$ cat config.mk
export PLATFORM = asap7
export DESIGN_NAME = regfile_wb_arbiter
export DESIGN_NICKNAME = d
export VERILOG_FILES = /design/src/rtl/regfile_wb_pkg.sv /design/src/rtl/regfile_wb_arbiter_fifo.sv /design/src/rtl/regfile_wb_arbiter.sv
export SDC_FILE = /design/constraint.sdc
export NUM_CORES = 1
export LEC_CHECK = 0
export ABC_AREA = 1
export BUFFER_PORTS_ARGS = -buffer_cell BUFx2_ASAP7_75t_R
export CORE_ASPECT_RATIO = 0.9
export CORE_MARGIN = 1.5
export CORE_UTILIZATION = 35
export CORNER = BC
export CTS_CLUSTER_DIAMETER = 5
export CTS_CLUSTER_SIZE = 8
export DETAILED_ROUTE_END_ITERATION = 6
export SLEW_MARGIN = 20
export SYNTH_ARGS = -nofsm -noshare
export SYNTH_HDL_FRONTEND = slang
export SYNTH_HIERARCHICAL = 1
export SYNTH_MINIMUM_KEEP_SIZE = 0
export SYNTH_SLANG_ARGS = --single-unit
$ cat constraint.sdc
# times in ps, capacitances in fF
create_clock -name clk -period 750 [get_ports clk]
set_clock_uncertainty 10 [all_clocks]
set_input_delay 150 -clock clk [delete_from_list [all_inputs] [get_ports clk]]
set_output_delay 150 -clock clk [all_outputs]
set_load 10 [all_outputs]
$ cat src/rtl/regfile_wb_pkg.sv
// Shared types for the register-file writeback arbiter.
// Entry layout, writeback source tags and the PC register index.
package regfile_wb_pkg;

    localparam int WB_DW = 32;
    localparam logic [3:0] PC_IDX = 4'd15;

    typedef struct packed {
        logic [3:0]       wa;
        logic [WB_DW-1:0] wd;
    } wb_entry_t;

    typedef enum logic {
        SRC_ALU = 1'b0,
        SRC_LD  = 1'b1
    } wb_src_e;

endpackage

$ cat src/rtl/regfile_wb_arbiter_fifo.sv
// Small circular queue of writeback entries with a per-slot
// valid/address view used to build the busy vector.
module wb_fifo
    import regfile_wb_pkg::*;
#(
    parameter int DEPTH = 2
) (
    input  logic                  clk,
    input  logic                  reset,
    input  logic                  push_i,
    input  wb_entry_t             entry_i,
    input  logic                  pop_i,
    output logic                  full_o,
    output logic                  empty_o,
    output wb_entry_t             head_o,
    output logic [DEPTH-1:0]      vld_o,
    output logic [DEPTH-1:0][3:0] wa_o
);

    localparam int AW = $clog2(DEPTH);

    wb_entry_t     mem_q [DEPTH];
    logic [AW-1:0] rd_q, wr_q;
    logic [AW:0]   cnt_q;
    logic          do_push, do_pop;
    logic [AW-1:0] off;

    assign full_o  = (cnt_q == (AW+1)'(DEPTH));
    assign empty_o = (cnt_q == '0);
    assign do_push = push_i && !full_o;
    assign do_pop  = pop_i && !empty_o;
    assign head_o  = mem_q[rd_q];

    always_ff @(posedge clk) begin
        if (do_push) begin
            mem_q[wr_q] <= entry_i;
        end
    end

    always_ff @(posedge clk or posedge reset) begin
        if (reset) begin
            rd_q  <= '0;
            wr_q  <= '0;
            cnt_q <= '0;
        end else begin
            if (do_push) begin
                wr_q <= wr_q + 1'b1;
            end
            if (do_pop) begin
                rd_q <= rd_q + 1'b1;
            end
            unique case ({do_push, do_pop})
                2'b10:   cnt_q <= cnt_q + 1'b1;
                2'b01:   cnt_q <= cnt_q - 1'b1;
                default: cnt_q <= cnt_q;
            endcase
        end
    end

    // A slot is live when its distance from the read pointer is below count
    always_comb begin
        vld_o = '0;
        wa_o  = '0;
        off   = '0;
        for (int i = 0; i < DEPTH; i++) begin
            off      = AW'(i) - rd_q;
            vld_o[i] = ({1'b0, off} < cnt_q);
            wa_o[i]  = mem_q[i].wa;
        end
    end

endmodule

$ cat src/rtl/regfile_wb_arbiter.sv
// Two-source writeback arbiter for the register-file write port.
// Optional decode forwarding taps: define REGFILE_WB_FWD_EN.
module regfile_wb_arbiter
    import regfile_wb_pkg::*;
#(
    parameter int DEPTH    = 2,
    parameter int MAX_WAIT = 3,
    parameter int DW       = 32
) (
    input  logic          clk,
    input  logic          reset,
    input  logic          alu_valid,
    output logic          alu_ready,
    input  logic [3:0]    alu_wa,
    input  logic [DW-1:0] alu_wd,
    input  logic          ld_valid,
    output logic          ld_ready,
    input  logic [3:0]    ld_wa,
    input  logic [DW-1:0] ld_wd,
    output logic          we3,
    output logic [3:0]    wa3,
    output logic [DW-1:0] wd3,
    output logic          pc_we,
    output logic [DW-1:0] pc_wd,
    output logic [15:0]   busy
`ifdef REGFILE_WB_FWD_EN
    ,
    input  logic [3:0]    fra1,
    input  logic [3:0]    fra2,
    output logic          fwd1_hit,
    output logic          fwd2_hit,
    output logic [DW-1:0] fwd1_data,
    output logic [DW-1:0] fwd2_data
`endif
);

    localparam int AGW = $clog2(MAX_WAIT + 1);

    wb_entry_t alu_in, ld_in, alu_head, ld_head, sel_e;
    logic alu_full, alu_empty, ld_full, ld_empty;
    logic alu_pop, ld_pop, sel_vld, pick_ld;
    wb_src_e sel_src;
    logic [DEPTH-1:0]      alu_vld, ld_vld;
    logic [DEPTH-1:0][3:0] alu_wav, ld_wav;

    logic [AGW-1:0] ld_age_q, ld_age_d;
    logic           we3_q, we3_d, pc_we_q, pc_we_d;
    logic [3:0]     wa3_q, wa3_d;
    logic [DW-1:0]  wd3_q, wd3_d, pc_wd_q, pc_wd_d;

    assign alu_in    = '{wa: alu_wa, wd: alu_wd};
    assign ld_in     = '{wa: ld_wa, wd: ld_wd};
    assign alu_ready = !alu_full;
    assign ld_ready  = !ld_full;

    wb_fifo #(.DEPTH(DEPTH)) u_alu_q (
        .clk     (clk),
        .reset   (reset),
        .push_i  (alu_valid && alu_ready),
        .entry_i (alu_in),
        .pop_i   (alu_pop),
        .full_o  (alu_full),
        .empty_o (alu_empty),
        .head_o  (alu_head),
        .vld_o   (alu_vld),
        .wa_o    (alu_wav)
    );

    wb_fifo #(.DEPTH(DEPTH)) u_ld_q (
        .clk     (clk),
        .reset   (reset),
        .push_i  (ld_valid && ld_ready),
        .entry_i (ld_in),
        .pop_i   (ld_pop),
        .full_o  (ld_full),
        .empty_o (ld_empty),
        .head_o  (ld_head),
        .vld_o   (ld_vld),
        .wa_o    (ld_wav)
    );

    // ALU has priority until the load head has lost MAX_WAIT times
    always_comb begin
        pick_ld = !ld_empty
               && (alu_empty || ld_age_q == AGW'(MAX_WAIT));
        sel_vld = !alu_empty || !ld_empty;
        sel_src = pick_ld ? SRC_LD : SRC_ALU;
        sel_e   = (sel_src == SRC_LD) ? ld_head : alu_head;
        alu_pop = sel_vld && (sel_src == SRC_ALU);
        ld_pop  = sel_vld && (sel_src == SRC_LD);
    end

    always_comb begin
        ld_age_d = ld_age_q;
        if (ld_empty || ld_pop) begin
            ld_age_d = '0;
        end else if (ld_age_q != AGW'(MAX_WAIT)) begin
            ld_age_d = ld_age_q + 1'b1;
        end
    end

    always_comb begin
        we3_d   = 1'b0;
        pc_we_d = 1'b0;
        wa3_d   = wa3_q;
        wd3_d   = wd3_q;
        pc_wd_d = pc_wd_q;
        if (sel_vld) begin
            if (sel_e.wa == PC_IDX) begin
                pc_we_d = 1'b1;
                pc_wd_d = sel_e.wd;
            end else begin
                we3_d = 1'b1;
                wa3_d = sel_e.wa;
                wd3_d = sel_e.wd;
            end
        end
    end

    always_ff @(posedge clk or posedge reset) begin
        if (reset) begin
            ld_age_q <= '0;
            we3_q    <= 1'b0;
            wa3_q    <= '0;
            wd3_q    <= '0;
            pc_we_q  <= 1'b0;
            pc_wd_q  <= '0;
        end else begin
            ld_age_q <= ld_age_d;
            we3_q    <= we3_d;
            wa3_q    <= wa3_d;
            wd3_q    <= wd3_d;
            pc_we_q  <= pc_we_d;
            pc_wd_q  <= pc_wd_d;
        end
    end

    assign we3   = we3_q;
    assign wa3   = wa3_q;
    assign wd3   = wd3_q;
    assign pc_we = pc_we_q;
    assign pc_wd = pc_wd_q;

    always_comb begin
        busy = '0;
        for (int i = 0; i < DEPTH; i++) begin
            if (alu_vld[i]) busy[alu_wav[i]] = 1'b1;
            if (ld_vld[i])  busy[ld_wav[i]]  = 1'b1;
        end
        if (we3_q)   busy[wa3_q]  = 1'b1;
        if (pc_we_q) busy[PC_IDX] = 1'b1;
    end

`ifdef REGFILE_WB_FWD_EN
    assign fwd1_hit  = we3_q && (wa3_q == fra1) && (fra1 != PC_IDX);
    assign fwd2_hit  = we3_q && (wa3_q == fra2) && (fra2 != PC_IDX);
    assign fwd1_data = fwd1_hit ? wd3_q : '0;
    assign fwd2_data = fwd2_hit ? wd3_q : '0;
`endif

endmodule

==> flow_metrics.tcl, run 1 <==
set metrics [dict create \
    status "finished clean" \
    hold_path.class "flip-flop to flip-flop" \
    wirelength_um 4520 \
    period_share 0.656 \
    fmax_ghz 2.03 \
    clock_tree.root_cell "BUFx8" \
    power_density_nw_per_um2 17100 \
    max_slew_margin 0.336 \
    r2r_start "u_alu_q/cnt_q[1]" \
    timing.hold.ws_ps 31.4 \
    setup_viol_count_final 0 \
    critical_path_required_ps 590 \
    io_pins 164 \
    min_period_ps 492 \
    cp.arrival_ps 332 \
    routabilityCongestion 0.590 \
    drive_above_1_share 0.160 \
    irDropWorstVdd_mv 4.91 \
    postRouteAntennaNets 0 \
    via_count 12975 \
    p_leak_nw 115 \
    port_buffers 163 \
    grt_pass1_wl_um 6800 \
    cp-end-kind "primary output" \
    clk_pin_slew_worst_paths_ps 8 \
    ctsResizeCount 0 \
    tightestPinTransition_ps 212 \
    post_drt_wl_per_cell_um 2.37 \
    core_area_um2 535 \
    clk_latency_ps 71 \
    dp_hpwl_um 3310 \
    synth_area_leaders "DFFHQNx1 22%, OAI21x1 21%, DFFASRHQNx1 16%" \
    synth_top_area_share 0.222 \
    postSynthAreaPerCell_um2 0.123 \
    die_w_um 27.5 \
    grt.overflow.total 0 \
    cts.sinks 224 \
    hold_start "u_ld_q/mem_q[0][4]" \
    ys_top_cells_by_count "334 x OAI21x1, 321 x INVx1, 144 x DFFHQNx1" \
    crit_fanout 66 \
    first_pass_iters 4 \
    dieArea_um2 688 \
    max_cap_viol_count 0 \
    cp-start-kind "flip-flop" \
    fp.dieH_um 25.0 \
    ctsHtreeMaxLevel 2 \
    drc 0 \
    fin_nets 1794 \
    cts_tree "built" \
    via_per_inst 6.82 \
    gr-usage-all-layers 0.0785 \
    rsz0062_at_grt "no" \
    cts_buffer_depth 3 \
    synth_top_cell_by_area "DFFHQNx1" \
    postSynthCellCount 1534 \
    grt_pass1_vias 11984 \
    core.rowCount 81 \
    rrSetupSlack_ps 312 \
    post-route-util 0.402 \
    synth_cell_types 29 \
    synth_most_common_cell "OAI21x1" \
    postCtsSetupBuffers 0 \
    fillers 2705 \
    ctsHoldBuffers 0 \
    cts_buffers 39 \
    worst-setup-path-type "flip-flop to primary output" \
    grt_max_degree 73 \
    final-max-slew-violation-count 0 \
    startpoint "u_alu_q/rd_q" \
    n_antenna_cell 0 \
    synth_area_um2 189 \
    synth_warnings 34 \
    initial_utilization 0.353 \
    synth-seq-cells 224 \
    hold_viol_final 0 \
    drtIter0Drc 298 \
    areaGrowthSynthToFinish_pct 13.8 \
    synth-async-reset-ratio 0.357 \
    fin_tns_setup_ps 0 \
    synth_ff_type "DFFHQNx1" \
    yosysSeqAreaShare 0.383 \
]
[placed cells by master, fill, tap and decap left out]
| cell type | Yosys | layout |
|---|---|---|
| CKINVDCx12 | 0 | 1 |
| NAND2x1 | 142 | 142 |
| BUFx12 | 0 | 3 |
| BUFx12f | 12 | 1 |
| BUFx24 | 0 | 2 |
| BUFx2 | 64 | 169 |
| BUFx8 | 0 | 6 |
| OR3x1 | 12 | 12 |
| DFFHQNx1 | 144 | 144 |
| TIEHIx1 | 3 | 80 |
| INVx2 | 5 | 6 |
| AOI22x1 | 1 | 1 |
| OA211x2 | 1 | 1 |
| BUFx4 | 0 | 3 |
| AOI21x1 | 8 | 8 |
| AO22x1 | 3 | 3 |
| AO21x1 | 111 | 111 |
| NAND3x1 | 40 | 40 |
| AND3x1 | 70 | 70 |
| AND2x2 | 20 | 20 |
| OAI21x1 | 334 | 334 |
| INVx5 | 0 | 1 |
| BUFx4f | 3 | 4 |
| AOI211x1 | 2 | 2 |
| NAND2x2 | 4 | 4 |
| NOR2x1 | 87 | 87 |
| XOR2x2 | 6 | 6 |
| INVx8 | 0 | 1 |
| INVx1 | 321 | 320 |
| OR5x1 | 1 | 1 |
| OR4x1 | 3 | 3 |
| DFFASRHQNx1 | 80 | 80 |
| BUFx16f | 0 | 36 |
| INVx3 | 2 | 4 |
| BUFx3 | 25 | 11 |
| AO32x1 | 24 | 24 |
[critical path: stages (launching register included)]
cell and delay [ps]:
DFFASRHQNx1 65, BUFx3 56, OAI21x1 44, AND3x1 29, AND3x1 20, OR5x1 14, BUFx2 26
[final cells by class]
type	instances	area, µm²	area share
inverter	328	14.5	0.0674
clock buffer	59	15.1	0.0700
clock inverter	5	0.773	0.00359
tap	162	4.72	0.0220
tie	80	3.50	0.0163
multi-input combinational	869	90.7	0.422
sequential	224	72.3	0.336
timing repair buffer	176	13.4	0.0624
[flip-flops by register name (all words and copies together) (netlist names), 2 cells and up]
| register | flops |
|---|---|
| wa3 | 4 |
| u_alu_q/cnt_q | 2 |
| pc_wd | 32 |
| ld_age_q | 2 |
| u_ld_q/mem_q | 72 |
| u_ld_q/cnt_q | 2 |
| u_alu_q/mem_q | 72 |
| wd3 | 32 |
[routing by layer]
layer  global-route usage  wire length, µm  vias up
M7                      0                0        -
M6                      0                0        0
M5                 0.0221              175        0
M4                 0.0285              445      150
M3                  0.152             2120      670
M2                  0.181             1780     7015
M1                      -                -     5140
[worst paths after layout]
check | endpoint | depth (start not counted)
setup / recovery | busy[11] | 6
hold reg to reg | u_ld_q/mem_q[0][4] | 3
max in group asynchronous | pc_wd[25] | 4
min in group asynchronous | u_alu_q/rd_q | 2
setup reg to reg | u_alu_q/cnt_q[0] | 9
hold / removal | u_ld_q/mem_q[0][4] | 3
[power by group]
| part | internal, mW | switching, mW |
|---|---|---|
| sequential | 0.806 | 0.114 |
| combinational | 0.595 | 1.36 |
| clock | 0.560 | 0.239 |
| total | 1.96 | 1.71 |
[cells by family (layout without fill, tap and decap cells)]
family | Yosys count | count (layout) | share of synthesized area
compound gates | 484 | 484 | 0.283
buf+inv | 438 | 568 | 0.136
simple gates | 379 | 379 | 0.193
flops | 224 | 224 | 0.383
xor+xnor | 6 | 6 | 0.00509
other cells | 3 | 80 | 0.000695
[stage by stage]
| step | instances | area, µm² | setup slack [ps] | power, mW |
|---|---|---|---|---|
| finish | 1903 | 215 | 258 | 3.67 |
| global route | 1903 | 215 | 227 | 3.80 |
| floorplan | 1611 | 192 | 394 | 2.70 |
| global placement | 1837 | 199 | 319 | 2.88 |
| detailed placement | 1837 | 199 | 316 | 2.89 |
| CTS | 1901 | 214 | 241 | 3.69 |
Power figures use the tool's default switching activity.
==> inputs of run 2 (changes only) <==
--- a/config.mk
+++ b/config.mk
@@ -5,7 +5,7 @@
 export SDC_FILE = /design/constraint.sdc
 export NUM_CORES = 1
 export LEC_CHECK = 0
-export ABC_AREA = 1
+export ABC_AREA = 0
 export BUFFER_PORTS_ARGS = -buffer_cell BUFx2_ASAP7_75t_R
 export CORE_ASPECT_RATIO = 0.9
 export CORE_MARGIN = 1.5
==> constraint.sdc (replaced) <==
# times in ps, capacitances in fF
create_clock -name clk -period 450 [get_ports clk]
set_clock_uncertainty 10 [all_clocks]
set_input_delay 90 -clock clk [delete_from_list [all_inputs] [get_ports clk]]
set_output_delay 90 -clock clk [all_outputs]
set_load 10 [all_outputs]
==> run 2 against run 1 <==
First-iteration DRC count is 34% lower. Worst hold slack worse by 9.1 ps. Cell count is 16% lower. Flip-flop and latch count stayed put.
==> flow_metrics.tcl, run 2 <==
set metrics [dict create \
    status "finished clean" \
    n_antenna_cell 0 \
    drtIter0Drc 197 \
    wirelength_m2_um 1700 \
    postRouteAntennaNets 0 \
    synth_ff_type "DFFHQNx1" \
    cp.arrival_ps 281 \
    top_regs "u_alu_q/mem_q (72), u_ld_q/mem_q (72)" \
    areaGrowthSynthToFinish_pct 16.3 \
    core.rowCount 75 \
    dp_hpwl_um 2670 \
    route.m4.wl_um 401 \
    fillers 2298 \
    dieArea_um2 608 \
    postSynthCellCount 1229 \
    period_share 0.846 \
    cts_buffer_depth 3 \
    synth_most_common_cell "NOR2x1" \
    clkPwrFrac 0.216 \
    synth_cell_types 31 \
    fmax_ghz 2.63 \
    grt_pass1_vias 9741 \
    final_common_cell "BUFx2" \
    cts_tree "built" \
    synthSimpleGateAreaFrac 0.204 \
    fp.dieH_um 23.5 \
    synthAdderAreaFrac 0 \
    min_period_ps 381 \
    die_w_um 25.8 \
    cp-start-kind "flip-flop" \
    max_slew_margin 0.303 \
    postCtsSetupBuffers 0 \
    clock_tree.root_cell "BUFx8" \
    post_drt_wl_per_cell_um 2.33 \
    core_area_um2 461 \
    critical_path_required_ps 350 \
    yosysSeqAreaShare 0.440 \
    rrSetupSlack_ps 127 \
    swShare 0.397 \
    synth-compound-area-share 0.251 \
    via_per_inst 6.93 \
    synth_area_leaders "DFFHQNx1 26%, DFFASRHQNx1 18%, AO21x2 8.5%" \
    postSynthAreaPerCell_um2 0.134 \
    pwr-share-comb 0.509 \
    cts.sinks 224 \
    setup_viol_count_final 0 \
    post-route-util 0.414 \
    final-max-slew-violation-count 0 \
    via_count 11120 \
    cts_buffers 39 \
    synthXorXnorAreaFrac 0.00488 \
    worst-setup-path-type "flip-flop to primary output" \
    grt_pass1_wl_um 5610 \
    irDropWorstVdd_mv 7.23 \
    ctsHoldBuffers 0 \
    clk_pin_slew_worst_paths_ps 7 \
    power_density_nw_per_um2 33000 \
    fin_tns_setup_ps 0 \
    clk_latency_ps 72 \
    synth_warnings 34 \
    switchingPower_mw 2.50 \
    synth_comb_area_leader "compound AO/OA/AOI/OAI gates" \
    drive_above_1_share 0.408 \
    p_int_mw 3.80 \
    hold_viol_final 0 \
    initial_utilization 0.356 \
    gr-usage-all-layers 0.0727 \
    grt.overflow.total 0 \
    ys_top_cells_by_count "152 x NOR2x1, 144 x DFFHQNx1, 137 x AO21x2" \
    synth_top_area_share 0.256 \
    ctsHtreeMaxLevel 2 \
    routabilityCongestion 0.617 \
    sequentialPowerShare 0.276 \
    fin_nets 1508 \
    final_cell_mix "171 x BUFx2, 152 x NOR2x1, 144 x DFFHQNx1, 137 x AO21x2, 117 x INVx1" \
    top_layer_used "M5" \
    crit_fanout 7 \
    wirelength_um 3740 \
    ctsResizeCount 0 \
    port_buffers 163 \
    grt_max_degree 58 \
    synth-async-reset-ratio 0.357 \
    max_cap_viol_count 0 \
    drc 0 \
    synth_area_um2 164 \
    io_pins 164 \
    hold_path.class "primary input to async pin" \
    rsz0062_at_grt "no" \
    tightestPinTransition_ps 223 \
    first_pass_iters 4 \
    p_leak_nw 112 \
    synth_top_cell_by_area "DFFHQNx1" \
    wl_m3_um 1410 \
    cp-end-kind "primary output" \
    synth-seq-cells 224 \
]
-- run 2: layout make-up --
| type | instances | area, µm² | share of cell area |
|---|---|---|---|
| clock inverters | 4 | 0.671 | 0.00351 |
| flip-flops and latches | 224 | 72.3 | 0.379 |
| inverters | 126 | 5.72 | 0.0299 |
| multi-input cells | 784 | 75.6 | 0.396 |
| clock buffers | 60 | 15.5 | 0.0811 |
| well taps | 150 | 4.37 | 0.0229 |
| repair buffers | 177 | 13.4 | 0.0701 |
| tie cells | 80 | 3.50 | 0.0183 |
-- run 2: final timing paths --
kind                       depth (start not counted)              from              endpoint
max                                                6  u_alu_q/cnt_q[1]              busy[12]
min                                                2             reset           u_ld_q/wr_q
max reg2reg                                        7      u_alu_q/rd_q               wd3[17]
min reg2reg                                        2           wd3[24]               wd3[24]
max in group asynchronous                          3             reset                   we3
min in group clk                                   2        alu_wd[13]  u_alu_q/mem_q[0][13]
-- run 2: stage by stage --
step                      worst slack, ps  hold slack, ps  total power, mW  std cells  cell area (µm²)
after floorplan                       150            36.6             4.68       1306              168
after global placement                133            38.2             4.94       1541              175
after detailed placement              133            38.1             4.95       1541              175
after CTS                            70.3            19.1             6.31       1605              191
after global routing                 60.8            18.0             6.50       1605              191
final                                69.5            22.2             6.30       1605              191
-- run 2: cells by family (layout without fill, tap and decap cells) --
family | Yosys count | after routing
AO/OA/AOI/OAI | 399 | 399
XOR/XNOR | 5 | 5
buffers and inverters | 218 | 367
flip-flops | 224 | 224
other | 3 | 80
AND/OR/NAND/NOR | 380 | 380
-- run 2: layer usage --
layer,track usage,up-vias
M1,-,4367
M2,0.191,5985
M3,0.111,609
M4,0.0324,159
M5,0.0294,0
M6,0,0
M7,0,-
-- run 2: worst max-delay path: stages, from the launching register on --
cell         delay (ps)
DFFASRHQNx1          53
INVx1                22
AO21x1               31
AND3x1               24
AO33x2               30
OR3x1                22
BUFx2                26
-- run 2: power by group through the flow --
| stage | Clock [mW] | Combinational (mW) | Sequential [mW] |
|---|---|---|---|
| global placement | 0 | 3.19 | 1.75 |
| detailed placement | 0 | 3.20 | 1.75 |
| CTS | 1.37 | 3.21 | 1.74 |
| floorplan | 0 | 2.97 | 1.71 |
| global route | 1.40 | 3.34 | 1.76 |
| finish | 1.36 | 3.20 | 1.74 |
==> inputs of run 3 (changes only) <==
==> constraint.sdc (replaced) <==
# times in ps, capacitances in fF
create_clock -name clk -period 390 [get_ports clk]
set_clock_uncertainty 10 [all_clocks]
set_input_delay 78 -clock clk [delete_from_list [all_inputs] [get_ports clk]]
set_output_delay 78 -clock clk [all_outputs]
set_load 10 [all_outputs]
==> run 3 against run 2 <==
Sequential power rose by 16%. Cell count rose by 0.37%. Register-to-register slack got worse by 40 ps. Combinational power rose by 15%. Clock power rose by 5%. Flip-flop and latch count did not move. Worst hold slack got worse by 13 ps. Critical path depth did not move. Highest routed layer unchanged.
==> flow_metrics.tcl, run 3 (synthesis gave the netlist of run 2 again) <==
set metrics [dict create \
    status "finished clean" \
    wirelength_um 3730 \
    grt_max_degree 43 \
    critical_path_required_ps 302 \
    hold_path.class "primary input to async pin" \
    crit_fanout 11 \
    fmax_ghz 2.71 \
    cts.sinks 224 \
    hold_viol_final 0 \
    cts_tree "built" \
    via_per_inst 6.83 \
    worst_slack_ps 21.2 \
    port_buffers 163 \
    top_regs "u_alu_q/mem_q (72), u_ld_q/mem_q (72)" \
    cp-end-kind "primary output" \
    pre_cts_slack_ps 93.1 \
    clk_pin_slew_worst_paths_ps 8 \
    areaGrowthSynthToFinish_pct 15.9 \
    dieArea_um2 608 \
    drc 0 \
    initial_utilization 0.356 \
    cp.arrival_ps 281 \
    fp.dieH_um 23.5 \
    cts_buffer_depth 3 \
    routabilityCongestion 0.604 \
    gr-max-usage-layer "M2" \
    gr-usage-all-layers 0.0719 \
    io_pins 164 \
    ctsHtreeMaxLevel 2 \
    instances_no_fill 1611 \
    ctsHoldBuffers 0 \
    post_drt_wl_per_cell_um 2.31 \
    core.rowCount 75 \
    max_cap_viol_count 0 \
    setup_viol_count_final 0 \
    clock_tree.root_cell "BUFx8" \
    n_antenna_cell 0 \
    rsz0062_at_grt "no" \
    core_area_um2 461 \
    via_count 11000 \
    grt_use_m2 0.185 \
    drive_above_1_share 0.411 \
    cpPeakStageDelay_ps 67 \
    cts_buffers 39 \
    fin_nets 1514 \
    drtIter0Drc 245 \
    clk_latency_ps 69 \
    grt.overflow.total 0 \
    dp.cells 1547 \
    final_cell_mix "172 x BUFx2, 152 x NOR2x1, 144 x DFFHQNx1, 137 x AO21x2, 117 x INVx1" \
    final_common_cell "BUFx2" \
    p_leak_nw 111 \
    postRouteAntennaNets 0 \
    first_pass_iters 4 \
    grt_pass1_wl_um 5590 \
    cp_cell_sequence "INVx1 > AO21x1 > AND3x1 > AO33x2 > OR3x1 > BUFx2" \
    die_w_um 25.8 \
    postCtsSetupBuffers 0 \
    cp-start-kind "flip-flop" \
    cp_slowest_cell "DFFASRHQNx1" \
    post-route-util 0.412 \
    ctsResizeCount 0 \
    worst-setup-path-type "flip-flop to primary output" \
    grt_pass1_vias 9790 \
    period_share 0.946 \
    dp_hpwl_um 2690 \
    grt_use_m3 0.112 \
    finalPower_mw 7.13 \
    min_period_ps 369 \
    tightestPinTransition_ps 162 \
    grt.m4_usage 0.0349 \
    power_density_nw_per_um2 37500 \
    fin_tns_setup_ps 0 \
    final-max-slew-violation-count 0 \
    max_slew_margin 0.492 \
    irDropWorstVdd_mv 6.51 \
]
[run 3: cell type report]
type	instances	area [µm²]
fillers	2304	271
well taps	150	4.37
repair buffers	183	13.9
inverters	126	5.72
clock inverters	9	1.33
multi-input cells	784	75.6
flip-flops and latches	224	72.3
tie cells	80	3.50
clock buffers	55	13.6
[run 3: final timing paths]
check	to	slack (ps)	cells past startpoint	from
max	busy[13]	21	6	u_alu_q/rd_q
min	u_ld_q/rd_q	9	2	reset
max reg2reg	u_alu_q/mem_q[0][18]	87	8	u_alu_q/cnt_q[1]
min reg2reg	wd3[9]	39	2	wd3[9]
max in group asynchronous	wd3[18]	255	3	reset
min in group clk	u_ld_q/mem_q[1][35]	14	2	ld_wa[3]
[run 3: report_power, final]
group / switching, mW / internal (mW)
logic: 2.09 / 1.60
clock network: 0.460 / 0.974
registers: 0.341 / 1.67
total: 2.89 / 4.24
[run 3: stage by stage]
| stage | hold WS (ps) | cell area [µm²] |
|---|---|---|
| 6_report | 9.35 | 190 |
| 5_1_grt | 7.03 | 190 |
| 4_1_cts | 7.01 | 190 |
| 3_5_place_dp | 38.3 | 175 |
| 3_3_place_gp | 38.4 | 175 |
| 2_1_floorplan | 36.6 | 168 |
[run 3: worst max-delay path, delay by kind of cell (launching register included)]
family | cells | cell delay, ps
flops | 1 | 67
compound gates | 2 | 59
buf+inv | 2 | 41
simple gates | 2 | 42
[run 3: routing by layer]
layer | wire, µm | vias up
M7 | 0 | -
M6 | 0 | 0
M5 | 217 | 0
M4 | 393 | 180
M3 | 1420 | 596
M2 | 1700 | 5845
M1 | - | 4379
